`src/rtl/pipeline_pkg.sv`:
```
// pipeline_pkg: shared encodings for the pipeline hazard scheduler
package pipeline_pkg;
  localparam logic [1:0] FWD_RF = 2'b00;
  localparam logic [1:0] FWD_WB = 2'b01;
  localparam logic [1:0] FWD_MEM = 2'b10;
  localparam int REG_ZERO = 0;
  typedef enum logic [1:0] {RUN, MEM_WAIT, ERROR} hz_state_t;
endpackage

```
`src/rtl/sat_counter.sv`:
```
// sat_counter: event counter that sticks at all-ones
module sat_counter #(
  parameter int W = 16
) (
  input  logic         En,
  input  logic         Clk,
  input  logic         Rst,
  output logic [W-1:0] Q
);
  always_ff @(posedge Clk) begin
    if (Rst) Q <= '0;
    else if (En && !(&Q)) Q <= Q + 1'b1;
  end
endmodule

```
`src/rtl/hazard_ctrl.sv`:
```
// hazard_ctrl: stall/flush/forward control with memory-wait timeout and perf counters
module hazard_ctrl
  import pipeline_pkg::*;
#(
  parameter int RA_W = 5,
  parameter int CNT_W = 16,
  parameter int MEM_TIMEOUT = 255
) (
  input  logic             Clk,
  input  logic             Rst,
  input  logic [RA_W-1:0]  RsD,
  input  logic [RA_W-1:0]  RtD,
  input  logic [RA_W-1:0]  RsE,
  input  logic [RA_W-1:0]  RtE,
  input  logic [RA_W-1:0]  WriteRegE,
  input  logic [RA_W-1:0]  WriteRegM,
  input  logic [RA_W-1:0]  WriteRegW,
  input  logic             RegWriteE,
  input  logic             RegWriteM,
  input  logic             RegWriteW,
  input  logic             MemToRegE,
  input  logic             MemToRegM,
  input  logic             BranchD,
  input  logic             PCSrcD,
  input  logic             MemReqM,
  input  logic             MemReadyM,
  output logic             StallF,
  output logic             StallD,
  output logic             StallE,
  output logic             StallM,
  output logic             FlushD,
  output logic             FlushE,
  output logic             FlushW,
  output logic             ForwardAD,
  output logic             ForwardBD,
  output logic [1:0]       ForwardAE,
  output logic [1:0]       ForwardBE,
  output logic             MemErr,
  output logic [CNT_W-1:0] StallCnt,
  output logic [CNT_W-1:0] FlushCnt
);
  localparam int TW = $clog2(MEM_TIMEOUT + 1);
  localparam logic [RA_W-1:0] RZ = RA_W'(REG_ZERO);
  hz_state_t state;
  logic [TW-1:0] timer;
  logic err_q, lw, br, mw, hold;
  logic [CNT_W-1:0] stall_q, flush_q;
  function automatic logic hit(input logic [RA_W-1:0] a, input logic [RA_W-1:0] b);
    return (a == b) && (a != RZ);
  endfunction
  // every output is forced inactive while Rst is high
  always_comb begin
    lw = MemToRegE & (hit(WriteRegE, RsD) | hit(WriteRegE, RtD));
    br = BranchD & ((RegWriteE & (hit(WriteRegE, RsD) | hit(WriteRegE, RtD)))
                  | (MemToRegM & (hit(WriteRegM, RsD) | hit(WriteRegM, RtD))));
    mw = MemReqM & ~MemReadyM & (state != ERROR);
    hold = ~Rst & (mw | (state == ERROR));
    StallF = ~Rst & (lw | br | hold);
    StallD = StallF;
    StallE = hold;
    StallM = hold;
    FlushW = hold;
    FlushE = ~Rst & (lw | br) & ~hold;
    FlushD = ~Rst & PCSrcD & ~StallF;
    ForwardAD = ~Rst & RegWriteM & hit(WriteRegM, RsD);
    ForwardBD = ~Rst & RegWriteM & hit(WriteRegM, RtD);
    ForwardAE = Rst ? FWD_RF : (RegWriteM & hit(WriteRegM, RsE)) ? FWD_MEM :
                (RegWriteW & hit(WriteRegW, RsE)) ? FWD_WB : FWD_RF;
    ForwardBE = Rst ? FWD_RF : (RegWriteM & hit(WriteRegM, RtE)) ? FWD_MEM :
                (RegWriteW & hit(WriteRegW, RtE)) ? FWD_WB : FWD_RF;
    MemErr = ~Rst & err_q;
    StallCnt = Rst ? '0 : stall_q;
    FlushCnt = Rst ? '0 : flush_q;
  end
  // ready takes priority over the timeout check in the same cycle
  always_ff @(posedge Clk) begin
    if (Rst) begin
      state <= RUN;
      timer <= '0;
      err_q <= 1'b0;
    end else if (state == RUN && mw) begin
      state <= MEM_WAIT;
      timer <= TW'(1);
    end else if (state == MEM_WAIT) begin
      if (MemReadyM) begin
        state <= RUN;
        timer <= '0;
      end else if (timer == TW'(MEM_TIMEOUT)) begin
        state <= ERROR;
        err_q <= 1'b1;
      end else begin
        timer <= timer + 1'b1;
      end
    end
  end
  sat_counter #(CNT_W) u_stall_cnt (.En(StallF), .Clk(Clk), .Rst(Rst), .Q(stall_q));
  sat_counter #(CNT_W) u_flush_cnt (.En(FlushD | FlushE), .Clk(Clk), .Rst(Rst), .Q(flush_q));
endmodule

```
`config.mk`:
```
export PLATFORM = asap7
export DESIGN_NAME = hazard_ctrl
export DESIGN_NICKNAME = d
export VERILOG_FILES = /design/src/rtl/pipeline_pkg.sv /design/src/rtl/sat_counter.sv /design/src/rtl/hazard_ctrl.sv
export SDC_FILE = /design/constraint.sdc
export NUM_CORES = 1
export LEC_CHECK = 0
export ABC_AREA = 1
export BUFFER_PORTS_ARGS = -buffer_cell BUFx2_ASAP7_75t_R
export CORE_UTILIZATION = 40
export CORNER = TC
export CTS_BUF_LIST = BUFx8_ASAP7_75t_R BUFx16f_ASAP7_75t_R
export DETAILED_ROUTE_END_ITERATION = 10
export HOLD_SLACK_MARGIN = 5.0
export SLEW_MARGIN = 0
export SYNTH_ARGS = -nofsm -noshare
export SYNTH_HDL_FRONTEND = slang
export SYNTH_SLANG_ARGS = --single-unit
```
`constraint.sdc`:
```
# times in ps, capacitances in fF
create_clock -name Clk -period 330 [get_ports Clk]
set_clock_uncertainty 15 [all_clocks]
set_input_delay 0 -clock Clk [delete_from_list [all_inputs] [get_ports Clk]]
set_output_delay 0 -clock Clk [all_outputs]
set_load 10 [all_outputs]
```
# [Word level (Yosys, flattened, before mapping)]
# Cells that the tools add are included.
[totals] regBits=43 inputBits=46 out_inout_bits=46 elab_cells=100
[op_classes] addsub=3 n_eq_ne=14 mux=16 bitwise=32 n_reduce_logical=28
[op_table] operator="$eq A5 B5 Y1" n=8
[op_table] operator="$add A16 B1 Y16 const B" n=2
[op_table] operator="$mux W16" n=2
[op_table] operator="$reduce_and A16 Y1" n=2
[op_table] operator="$and A1 B1 Y1" n=20
[op_table] operator="$mux W8" n=2
[op_table] operator="$reduce_bool A5 Y1" n=3
[op_table] operator="$mux W2" n=6
[op_table] operator="$logic_and A1 B1 Y1" n=11
[op_table] operator="$add A8 B1 Y8 const B" n=1
[op_table] operator="$eq A8 B8 Y1 const B" n=1
[op_table] operator="$reduce_and A2 Y1" n=4
[op_table] operator="$or A1 B1 Y1" n=7
[op_table] operator="$mux W1" n=6
[op_table] operator="$not A1 Y1" n=5
[op_table] operator="$ne A2 B2 Y1 const B" n=2
[op_table] operator="$reduce_and A4 Y1" n=1
[op_table] operator="$reduce_bool A2 Y1" n=2
[op_table] operator="$ne A3 B3 Y1 const B" n=1
[op_table] operator="$reduce_bool A3 Y1" n=1
[op_table] operator="$eq A2 B1 Y1 const B" n=1
[op_table] operator="$eq A2 B2 Y1 const B" n=1
[op_table] operator="$logic_not A1 Y1" n=2
[op_table] operator="$logic_not A2 Y1" n=1
[op_table] operator="$reduce_or A2 Y1" n=1

# [Depth between registers and ports, before layout]
# Gate-level depths: netlist (run 1).
[logic_depth] ltp_word=13 mapped_depth=12 mapped_depth_nobuf=11

# [Modules after synthesis]
# Synthesis (run 1) repeated with hierarchy kept, for this count alone.
[unflattened] cells_unflattened=516 hier_area_um2=59.282
[modules_own_cells] mod="sat_counter" n_inst=2 cells_per_inst=135 area_per_inst_um2=15.863 seq_area_each_um2=4.666
[modules_own_cells] mod="hazard_ctrl" n_inst=1 cells_per_inst=246 area_per_inst_um2=27.556 seq_area_each_um2=3.208

# [Worst setup path after synthesis (run 1)]
# No wires, ideal clock.
[synth_path] kind="flip-flop to flip-flop" start="register u_stall_cnt.Q[1]" end="register u_stall_cnt.Q[12]" setup_time_ps=21.6 arrival_ps=315.1 t_required_ps=293.4 slack_ps=-21.7 stages_incl_launch_ff=10 n_path_buf=1 synth_period_minus_slack_ps=351.7 path_cell_list="DFFHQNx1 > NOR3x2 > NAND3x2 > NOR3x2 > NAND3x1 > NOR3x1 > NOR2x2 > BUFx12f > NAND2x2 > AOI21x1"
[synth_between] elab_chain_len=3 elab_cells_between_ends=4 cone_classes="1 x add/sub; 3 x reduce/logical"
[synth_lines] element="from (decl)" line="sat_counter.sv:8" text="output logic [W-1:0] Q"
[synth_lines] element="from (signal assigned)" line="sat_counter.sv:12" text="else if (En && !(&Q)) Q <= Q + 1'b1;"
[synth_lines] element="parallel branches: the longest is 3 deep, another holds $add A16 B1 Y16"
# Parallel ways; which one is timed is not known.
# A chain may end at the register's enable or synchronous reset.

# [Worst setup path in the final report (run 1)]
[layout_path] start="register u_flush_cnt.Q[1]" end="register u_flush_cnt.Q[11]"
[layout_between] elab_chain_len=3 elab_cells_between_ends=4 cone_classes="1 x add/sub; 3 x reduce/logical"
[layout_lines] element="from (decl)" line="sat_counter.sv:8"
[layout_lines] element="from (signal assigned)" line="sat_counter.sv:12"
[layout_lines] element="parallel branches: the longest is 3 deep, another holds $add A16 B1 Y16"
# Parallel ways; which one is timed is not known.

==> reports/qor.yml, run 1 <==
critical_path:
  rr_worst_depth: 10
  crit_arrival_ps: 349
  cp-start-kind: "flop"
  critPathKind: "flop to flop"
  reg2reg_to: "u_flush_cnt.Q[11]"
  startpoint: "u_flush_cnt.Q[1]"
  path_cells: "INVx1 -> NAND2x1 -> NOR2x1 -> AND3x4 -> AND3x4 -> NAND2x2 -> NOR2x2 -> BUFx3 -> NOR3x1 -> NOR2x1"
  cp_max_fo: 6
  reg2reg_from: "u_flush_cnt.Q[1]"
  worstPathRequired_ps: 361
  endpoint: "u_flush_cnt.Q[11]"
  r2r_setup_slack_ps: 11
  crit_slowest_cell: "DFFHQNx1"
  cp-end-kind: "flop"
  max_stage_delay_ps: 56
floorplan:
  pin_count: 92
  core_area_um2: 144
  start_util_pct: 41.2
  num_rows: 44
  fp.dieH_um: 14.2
  die_area_um2: 202
  die_w_um: 14.2
synth:
  synth_cell_type_count: 37
  postSynthCellCount: 483
  synthesis.nets: 529
  synth_top_area_cell: "DFFHQNx1"
  yosys.area.top_type_share_pct: 21.1
  ys_top_cells_by_area: "DFFHQNx1 21%, NOR2x1 12%, XOR2x2 10%"
  synth_warnings: 1
  syn_avg_cell_area_um2: 0.123
  ys_ff_latch: 43
  ys_seq_area_share_pct: 21.1
  synth_area_um2: 59.5
clock_tree:
  clock_latency_ps: 49
  cts_root_buf: "BUFx8"
  cts_tree: "done"
  htree_num_levels: 2
  cts_sinks: 43
  cts_buffer_depth: 2
  cts_inserted_buffers: 5
  clk_pin_slew_ps: 17
drt:
  m4_length_um: 99
  wl_m2_um: 448
  wire_per_inst_um: 1.66
  drt_pass1_iterations: 3
  vias: 4185
  ant_nets: 0
  drc_errors: 0
  wl_um: 1130
  m3WireLength_um: 543
  drtIter0Drc: 33
  vias_per_cell: 6.12
sta:
  setup_viol: 0
  hold_ws_ps: 6.83
  tns_ps: 0
  fin_crit_ps: 319
  tightest_slew_ps: 138
  fmax_mhz: 3140
  slew_viol_final: 0
  setup_ws_ps: 11.5
  relSlewSlack_pct: 56.9
  hold_viol: 0
  period_share_pct: 96.5
hold_path:
  hp-start: "MemReadyM"
  min_path_type: "primary input to flop"
run:
  maxCapViolCount: 0
final_layout:
  final_common_cell: "BUFx2"
  num_antenna_cells: 0
  stdcell_count: 684
  nets: 641
  area_delta_synth_final_pct: 20.1
  drive_above_1_share_pct: 40.4
  multi_input_area_um2: 42.6
  final_cell_area_um2: 71.5
  mostFrequentLayoutCells: "97 x BUFx2, 78 x NOR2x1, 57 x INVx1, 42 x DFFHQNx1, 41 x AOI21x1"
  fin_util_pct: 49.5
  seq_area_um2: 12.6
  nFillCells: 809
place:
  placed_cell_area_um2: 69.1
  port_buffers: 91
  dp_worst_setup_slack_ps: 0.641
  hpwlAfterDp_um: 906
  dp_cells: 662
  place.gp.congestion: 0.538
power:
  p_total_mw: 0.390
  vdd_drop_max_mv: 1.88
  p_leak_nw: 63.4
  power_density_nw_per_um2: 5460
grt:
  grt_max_degree: 61
  overflow: 0
  grt_pass1_wl_um: 1850
  grt_pass1_vias: 4175
  grt_usage_pct: 7.14
status:
  status: "finished clean"
[cell type report]
class | count | area share [%]
clock buffers | 5 | 1.22
repair buffers | 125 | 13.6
well taps | 88 | 3.59
flip-flops and latches | 43 | 17.6
multi-input cells | 358 | 59.7
clock inverters | 3 | 0.326
repair inverters | 1 | 0.122
inverters | 61 | 3.90
[sequential cells by signal (all words and copies together) (netlist names)]
| register | flops |
|---|---|
| err_q | 1 |
| u_flush_cnt.Q | 16 |
| state | 2 |
| u_stall_cnt.Q | 16 |
| timer | 8 |
[critical path, delay by kind of cell (launching register included)]
family / cells / cell delay (ps)
AND/OR/NAND/NOR: 8 / 187
flip-flops: 1 / 56
buffers and inverters: 2 / 54
[worst min-delay path by stage]
stage	endpoint	slack [ps]	cells past startpoint
after floorplan	timer[0]	10	3
after global placement	timer[6]	28	3
after detailed placement	timer[6]	29	3
after CTS	timer[4]	7	5
after global routing	timer[4]	9	5
final	timer[4]	7	5
[cell families (layout without fill, tap and decap cells)]
family / count (synthesis) / count (layout) / synth area share (%)
buffers and inverters: 82 / 195 / 8.09
AO/OA/AOI/OAI: 102 / 102 / 19.8
AND/OR/NAND/NOR: 198 / 198 / 35.2
XOR/XNOR: 58 / 58 / 15.8
flip-flops: 43 / 43 / 21.1
[cells in the mapped netlist]
library cell,count
AND2x2,14
AND2x4,1
AND3x1,12
AND3x4,1
AND4x1,3
AO21x1,10
AO221x1,1
AOI21x1,41
AOI22x1,5
BUFx12f,1
BUFx2,11
BUFx3,5
BUFx6f,4
DFFHQNx1,43
INVx1,58
INVx2,2
INVx3,1
NAND2x1,32
NAND2x2,8
NAND3x1,19
NAND3x2,2
NOR2x1,79
NOR2x2,4
NOR3x1,6
NOR3x2,2
OA211x2,5
OA21x2,2
OA22x2,1
OAI21x1,36
OAI22x1,1
OR2x2,4
OR3x1,7
OR4x1,2
OR5x1,2
XNOR2x2,15
XOR2x1,5
XOR2x2,38
[metal layers]
metal,up-vias,part of all wire (%),track usage (%)
M3,179,48,13.7
M6,0,0,0
M5,0,3.6,2.13
M4,49,8.7,3.41
M2,2198,40,15.6
M1,1759,-,-
M7,-,0,0
[where the power goes]
group	total [mW]	switching, mW	internal [mW]
registers	0.161	0.00250	0.158
clock network	0.114	0.0582	0.0557
logic	0.116	0.0676	0.0480
[what timing repair did]
item	CTS	global route
endpoints found under the hold margin	18	0
hold buffers	7	0
resized for setup	0	5
setup buffers	0	6
setup endpoints to repair	0	27
(Power assumes the default switching activity.)
==> run 2: changes to the inputs <==
--- a/config.mk
+++ b/config.mk
@@ -12,7 +12,10 @@
 export CTS_BUF_LIST = BUFx8_ASAP7_75t_R BUFx16f_ASAP7_75t_R
 export DETAILED_ROUTE_END_ITERATION = 10
 export HOLD_SLACK_MARGIN = 5.0
+export RECOVER_POWER = 25
 export SLEW_MARGIN = 0
 export SYNTH_ARGS = -nofsm -noshare
 export SYNTH_HDL_FRONTEND = slang
+export SYNTH_HIERARCHICAL = 1
+export SYNTH_MINIMUM_KEEP_SIZE = 0
 export SYNTH_SLANG_ARGS = --single-unit
==> reports/qor.yml, run 2 <==
status:
  status: "finished clean"
clock_tree:
  cts_buffer_depth: 2
  clock_latency_ps: 50
  postCtsHoldBufs: 9
  cts_root_buf: "BUFx8"
  htree_num_levels: 2
  cts_tree: "done"
  clk_pin_slew_ps: 17
  cts_setup_buffers: 0
  cts_inserted_buffers: 5
  cts_sinks: 43
  cts_resized: 0
drt:
  wl_um: 1160
  wl_m2_um: 495
  drt_pass1_iterations: 4
  m4_length_um: 105
  ant_nets: 0
  wire_per_inst_um: 1.65
  top_layer: "M5"
  drtIter0Drc: 71
  drc_errors: 0
  vias_per_cell: 5.94
  vias: 4163
  m3WireLength_um: 519
grt:
  grt_usage_pct: 7.49
  grt_pass1_vias: 4182
  grt_pass1_wl_um: 1930
  overflow: 0
  grt_max_degree: 28
place:
  placed_cell_area_um2: 67.7
  port_buffers: 91
  dp_worst_setup_slack_ps: 5.82
  place.gp.congestion: 0.551
  hpwlAfterDp_um: 963
critical_path:
  crit_buf_inv: 2
  max_stage_delay_ps: 59
  worstPathRequired_ps: 360
  cp-end-kind: "flop"
  critPathKind: "flop to flop"
  cp-start-kind: "flop"
  crit_arrival_ps: 338
  crit_slowest_cell: "DFFHQNx1"
  cp_top_family: "compound AO/OA/AOI/OAI gates"
  cp_max_fo: 7
  path_cells: "INVx1 -> AO21x1 -> AND2x2 -> AOI21x1 -> INVx1 -> AOI21x1 -> NAND2x2 -> NAND2x2 -> NOR2x2"
final_layout:
  nFillCells: 811
  seq_area_um2: 12.5
  multi_input_area_um2: 41.5
  num_antenna_cells: 0
  reg_top3: "u_flush_cnt/Q: 16 flops, u_stall_cnt/Q: 16 flops, timer: 8 flops"
  nets: 658
  drive_above_1_share_pct: 43.1
  final_common_cell: "BUFx2"
  area_delta_synth_final_pct: 17.8
  final_cell_area_um2: 69.9
  mostFrequentLayoutCells: "100 x BUFx2, 78 x INVx1, 69 x NOR2x1, 51 x AND2x2, 46 x NAND2x1"
sta:
  tightest_slew_ps: 146
  fin_crit_ps: 308
  relSlewSlack_pct: 54.4
  fmax_mhz: 3240
  rsz0062_at_grt: "no"
  hold_ws_ps: 15.0
  setup_viol: 0
  period_share_pct: 93.4
  slew_viol_final: 0
  setup_ws_ps: 21.8
  hold_viol: 0
  tns_ps: 0
synth:
  yosys.area.top_type_share_pct: 21.2
  postSynthCellCount: 516
  synth_area_um2: 59.3
  ys_ff_latch: 43
  synth_warnings: 34
  ys_seq_area_share_pct: 21.2
  syn_avg_cell_area_um2: 0.115
  synthArstFlopShare_pct: 0
  synthesis.nets: 562
  synth_common_cells: "77 x INVx1, 69 x NOR2x1, 51 x AND2x2, 46 x NAND2x1, 43 x DFFHQNx1"
  ys_top_cells_by_area: "DFFHQNx1 21%, NOR2x1 10%, AND2x2 7.5%"
  synth_ff_type: "DFFHQNx1"
  yosys.cell_count.top_type: "INVx1"
  synth_cell_type_count: 37
  synth_top_area_cell: "DFFHQNx1"
floorplan:
  start_util_pct: 41.3
  fp.dieH_um: 14.2
  core_area_um2: 144
  num_rows: 44
  die_area_um2: 201
  pin_count: 92
  die_w_um: 14.2
power:
  p_leak_nw: 62.0
  p_total_mw: 0.402
  vdd_drop_max_mv: 1.97
  power_density_nw_per_um2: 5750
hold_path:
  min_path_type: "primary input to flop"
run:
  maxCapViolCount: 0
run 2: cell count changes in the layout (fill, tap and decap cells not counted), moves of 11 or more:
| cell | delta |
|---|---|
| NAND3x1 | -11 |
| AND2x2 | +37 |
| NOR2x2 | +16 |
| NAND2x1 | +15 |
| BUFx3 | -19 |
| OA21x2 | +12 |
| XOR2x2 | -20 |
| INVx1 | +21 |
run 2: layer usage:
metal / global-route usage (%) / up-vias
M1: - / 1785
M2: 16.7 / 2197
M3: 14.0 / 146
M4: 3.56 / 35
M5: 2.31 / 0
M6: 0 / 0
M7: 0 / -
run 2: cells by family (layout without fill, tap and decap cells):
family	after synthesis	count (layout)	share of synthesized area (%)
AND/OR/NAND/NOR	245	245	42.7
buffers and inverters	101	198	9.03
AO/OA/AOI/OAI	90	90	17.1
flip-flops	43	43	21.2
XOR/XNOR	37	37	10.0
run 2: stage by stage:
step | util, % | std cells
floorplan | - | 516
global placement | 47.1 | 684
detailed placement | 47.1 | 684
CTS | 48.6 | 701
global route | 48.6 | 701
finish | 48.6 | 701
run 2: final cells by class:
class                           count  area share [%]
Tap cell                           88            3.67
Clock buffer                        8            2.21
Multi-Input combinational cell    372            59.4
Timing Repair Buffer              105            11.1
Inverter                           85            5.72
Sequential cell                    43            18.0
run 2: final timing paths:
| path | start | end | slack [ps] | cells past startpoint |
|---|---|---|---|---|
| setup / recovery | state[1] | u_flush_cnt/Q[3] | 22 | 9 |
| hold / removal | MemReadyM | timer[1] | 15 | 7 |
| setup reg to reg | state[1] | u_flush_cnt/Q[3] | 22 | 9 |
| hold reg to reg | timer[2] | timer[2] | 45 | 1 |
run 2: worst reg2reg max path, stage by stage (launching register included):
cell and delay (ps):
DFFHQNx1 59, INVx1 22, AO21x1 25, AND2x2 29, AOI21x1 32, INVx1 18, AOI21x1 49, NAND2x2 24
NAND2x2 18, NOR2x2 13
run 2: power by group:
part           internal [mW]  total [mW]  switching (mW)
clock                 0.0924       0.149          0.0565
combinational         0.0413      0.0937          0.0524
sequential             0.157       0.159         0.00265
==> run 3: changes to the inputs <==
--- a/config.mk
+++ b/config.mk
@@ -5,13 +5,14 @@
 export SDC_FILE = /design/constraint.sdc
 export NUM_CORES = 1
 export LEC_CHECK = 0
-export ABC_AREA = 1
 export BUFFER_PORTS_ARGS = -buffer_cell BUFx2_ASAP7_75t_R
 export CORE_UTILIZATION = 40
 export CORNER = TC
 export CTS_BUF_LIST = BUFx8_ASAP7_75t_R BUFx16f_ASAP7_75t_R
 export DETAILED_ROUTE_END_ITERATION = 10
 export HOLD_SLACK_MARGIN = 5.0
+export MAX_ROUTING_LAYER = M5
+export PLACE_DENSITY = 0.66
 export RECOVER_POWER = 25
 export SLEW_MARGIN = 0
 export SYNTH_ARGS = -nofsm -noshare
==> reports/qor.yml, run 3 <==
final_layout:
  seq_area_um2: 12.5
  drive_above_1_share_pct: 50.5
  final_common_cell: "BUFx2"
  reg_top3: "u_flush_cnt/Q: 16 flops, u_stall_cnt/Q: 16 flops, timer: 8 flops"
  num_antenna_cells: 0
  nets: 550
  stdcell_count: 585
  fin_util_pct: 50.2
  mostFrequentLayoutCells: "100 x BUFx2, 45 x INVx1, 43 x DFFHQNx1, 40 x AND2x2, 30 x XNOR2x2"
  area_delta_synth_final_pct: 21.8
  multi_input_area_um2: 33.0
  nFillCells: 637
power:
  vdd_drop_max_mv: 3.91
  power_frac_clock_pct: 33.7
  p_total_mw: 0.345
  pwr-share-seq_pct: 45.8
  p_leak_nw: 56.6
  switchingPower_mw: 0.0891
  combPwrFrac_pct: 20.5
  p_int_mw: 0.256
  power_density_nw_per_um2: 5750
  swShare_pct: 25.8
synth:
  ys_ff_latch: 43
  synthesis.nets: 444
  yosys.area.top_type_share_pct: 25.4
  yosys.cell_count.top_type: "INVx1"
  synth_cell_type_count: 31
  synth_ff_type: "DFFHQNx1"
  ys_top_cells_by_area: "DFFHQNx1 25%, XNOR2x2 9.8%, AND2x2 7.1%"
  synth_top_area_cell: "DFFHQNx1"
  synth_area_um2: 49.3
  synthArstFlopShare_pct: 0
  ys_seq_area_share_pct: 25.4
  synth_warnings: 34
  synth_common_cells: "46 x INVx1, 43 x DFFHQNx1, 40 x AND2x2, 30 x XNOR2x2, 21 x OR3x1"
  syn_avg_cell_area_um2: 0.124
  postSynthCellCount: 398
drt:
  drc_errors: 0
  wl_um: 1040
  vias: 3820
  drtIter0Drc: 59
  ant_nets: 0
  drt_pass1_iterations: 4
  vias_per_cell: 6.53
  wire_per_inst_um: 1.78
floorplan:
  die_area_um2: 172
  pin_count: 92
  die_w_um: 13.1
  num_rows: 40
  core_area_um2: 120
  start_util_pct: 41.2
  fp.dieH_um: 13.1
place:
  place.gp.congestion: 0.590
  port_buffers: 91
  dp_cells: 570
  dp_worst_setup_slack_ps: 8.99
  hpwlAfterDp_um: 853
clock_tree:
  cts_resized: 0
  cts_sinks: 43
  clk_pin_slew_ps: 16
  htree_num_levels: 2
  cts_inserted_buffers: 5
  cts_tree: "done"
  clock_latency_ps: 49
  cts_buffer_depth: 2
  cts_root_buf: "BUFx8"
  cts_setup_buffers: 0
  postCtsHoldBufs: 7
sta:
  hold_viol: 0
  setup_viol: 0
  fmax_mhz: 3310
  period_share_pct: 91.5
  tightest_slew_ps: 124
  tns_ps: 0
  slew_viol_final: 0
  fin_crit_ps: 302
  relSlewSlack_pct: 61.2
  setup_ws_ps: 28.0
  rsz0062_at_grt: "no"
grt:
  use_m3_pct: 14.6
  gr-usage-m4_pct: 3.01
  grt_max_degree: 40
  grt_usage_pct: 9.83
  overflow: 0
  top_usage_layer: "M2"
  grt_pass1_wl_um: 1690
  m2_usage_pct: 17.5
  grt_pass1_vias: 3861
critical_path:
  cp-end-kind: "output pin"
  max_stage_delay_ps: 68
  crit_arrival_ps: 287
  worstPathRequired_ps: 315
  cp_common_cell: "BUFx2"
  cp-start-kind: "primary input"
  path_cells: "BUFx2 -> BUFx2 -> INVx1 -> BUFx2 -> AND3x1 -> AND4x1 -> AND4x1 -> BUFx2"
  cp_max_fo: 39
  crit_slowest_cell: "BUFx2"
  critPathKind: "primary input to output pin"
  crit_buf_inv: 5
  cp_top_family: "buffers and inverters"
status:
  status: "finished clean"
run:
  maxCapViolCount: 0
hold_path:
  min_path_type: "primary input to flop"
run 3: layer usage:
metal / vias to the layer above / wire length [µm]
M7: - / 0
M6: 0 / 0
M5: 0 / 32
M4: 28 / 92
M3: 186 / 469
M2: 2002 / 450
M1: 1604 / -
run 3: logic make-up after synthesis:
group,after synthesis,share of synthesized area (%)
buffers and inverters,66,7.57
and+or+nand+nor,180,35.2
DFF,43,25.4
xor gates and xnor gates,40,13.0
AOI/OAI and AO/OA,69,18.8
run 3: through the flow:
| step | hold WS (ps) | area [µm²] |
|---|---|---|
| finish | 6.81 | 60.0 |
| global route | 6.62 | 60.0 |
| CTS | 5.08 | 60.1 |
| detailed placement | 18.6 | 58.4 |
| global placement | 18.3 | 58.4 |
| floorplan | 6.90 | 49.4 |
run 3: layout make-up:
class / instances / area share [%]
Clock buffer: 6 / 1.75
Clock inverter: 2 / 0.219
Inverter: 48 / 3.59
Multi-Input combinational cell: 289 / 55.0
Sequential cell: 43 / 20.9
Tap cell: 80 / 3.89
Timing Repair Buffer: 117 / 14.6
run 3: worst paths after layout:
check	cells past startpoint	slack, ps	endpoint	from
setup / recovery	8	28	ForwardBE[0]	Rst
hold / removal	4	7	u_flush_cnt/Q[0]	PCSrcD
setup reg to reg	7	31	u_flush_cnt/Q[13]	state[1]
hold reg to reg	1	46	u_flush_cnt/Q[15]	u_flush_cnt/Q[15]
run 3: worst register-to-register path, stage by stage (launching register included):
cell	delay (ps)
DFFHQNx1	58
INVx2	15
AOI221x1	29
OA31x2	43
INVx2	19
OR4x1	45
OR4x1	44
AO21x2	27
run 3: power by group through the flow:
| stage | clock network (mW) | registers (mW) | logic [mW] |
|---|---|---|---|
| floorplan | 0 | 0.163 | 0.0500 |
| global placement | 0 | 0.163 | 0.0695 |
| detailed placement | 0 | 0.163 | 0.0701 |
| CTS | 0.118 | 0.158 | 0.0713 |
| global route | 0.123 | 0.158 | 0.0739 |
| finish | 0.116 | 0.158 | 0.0707 |
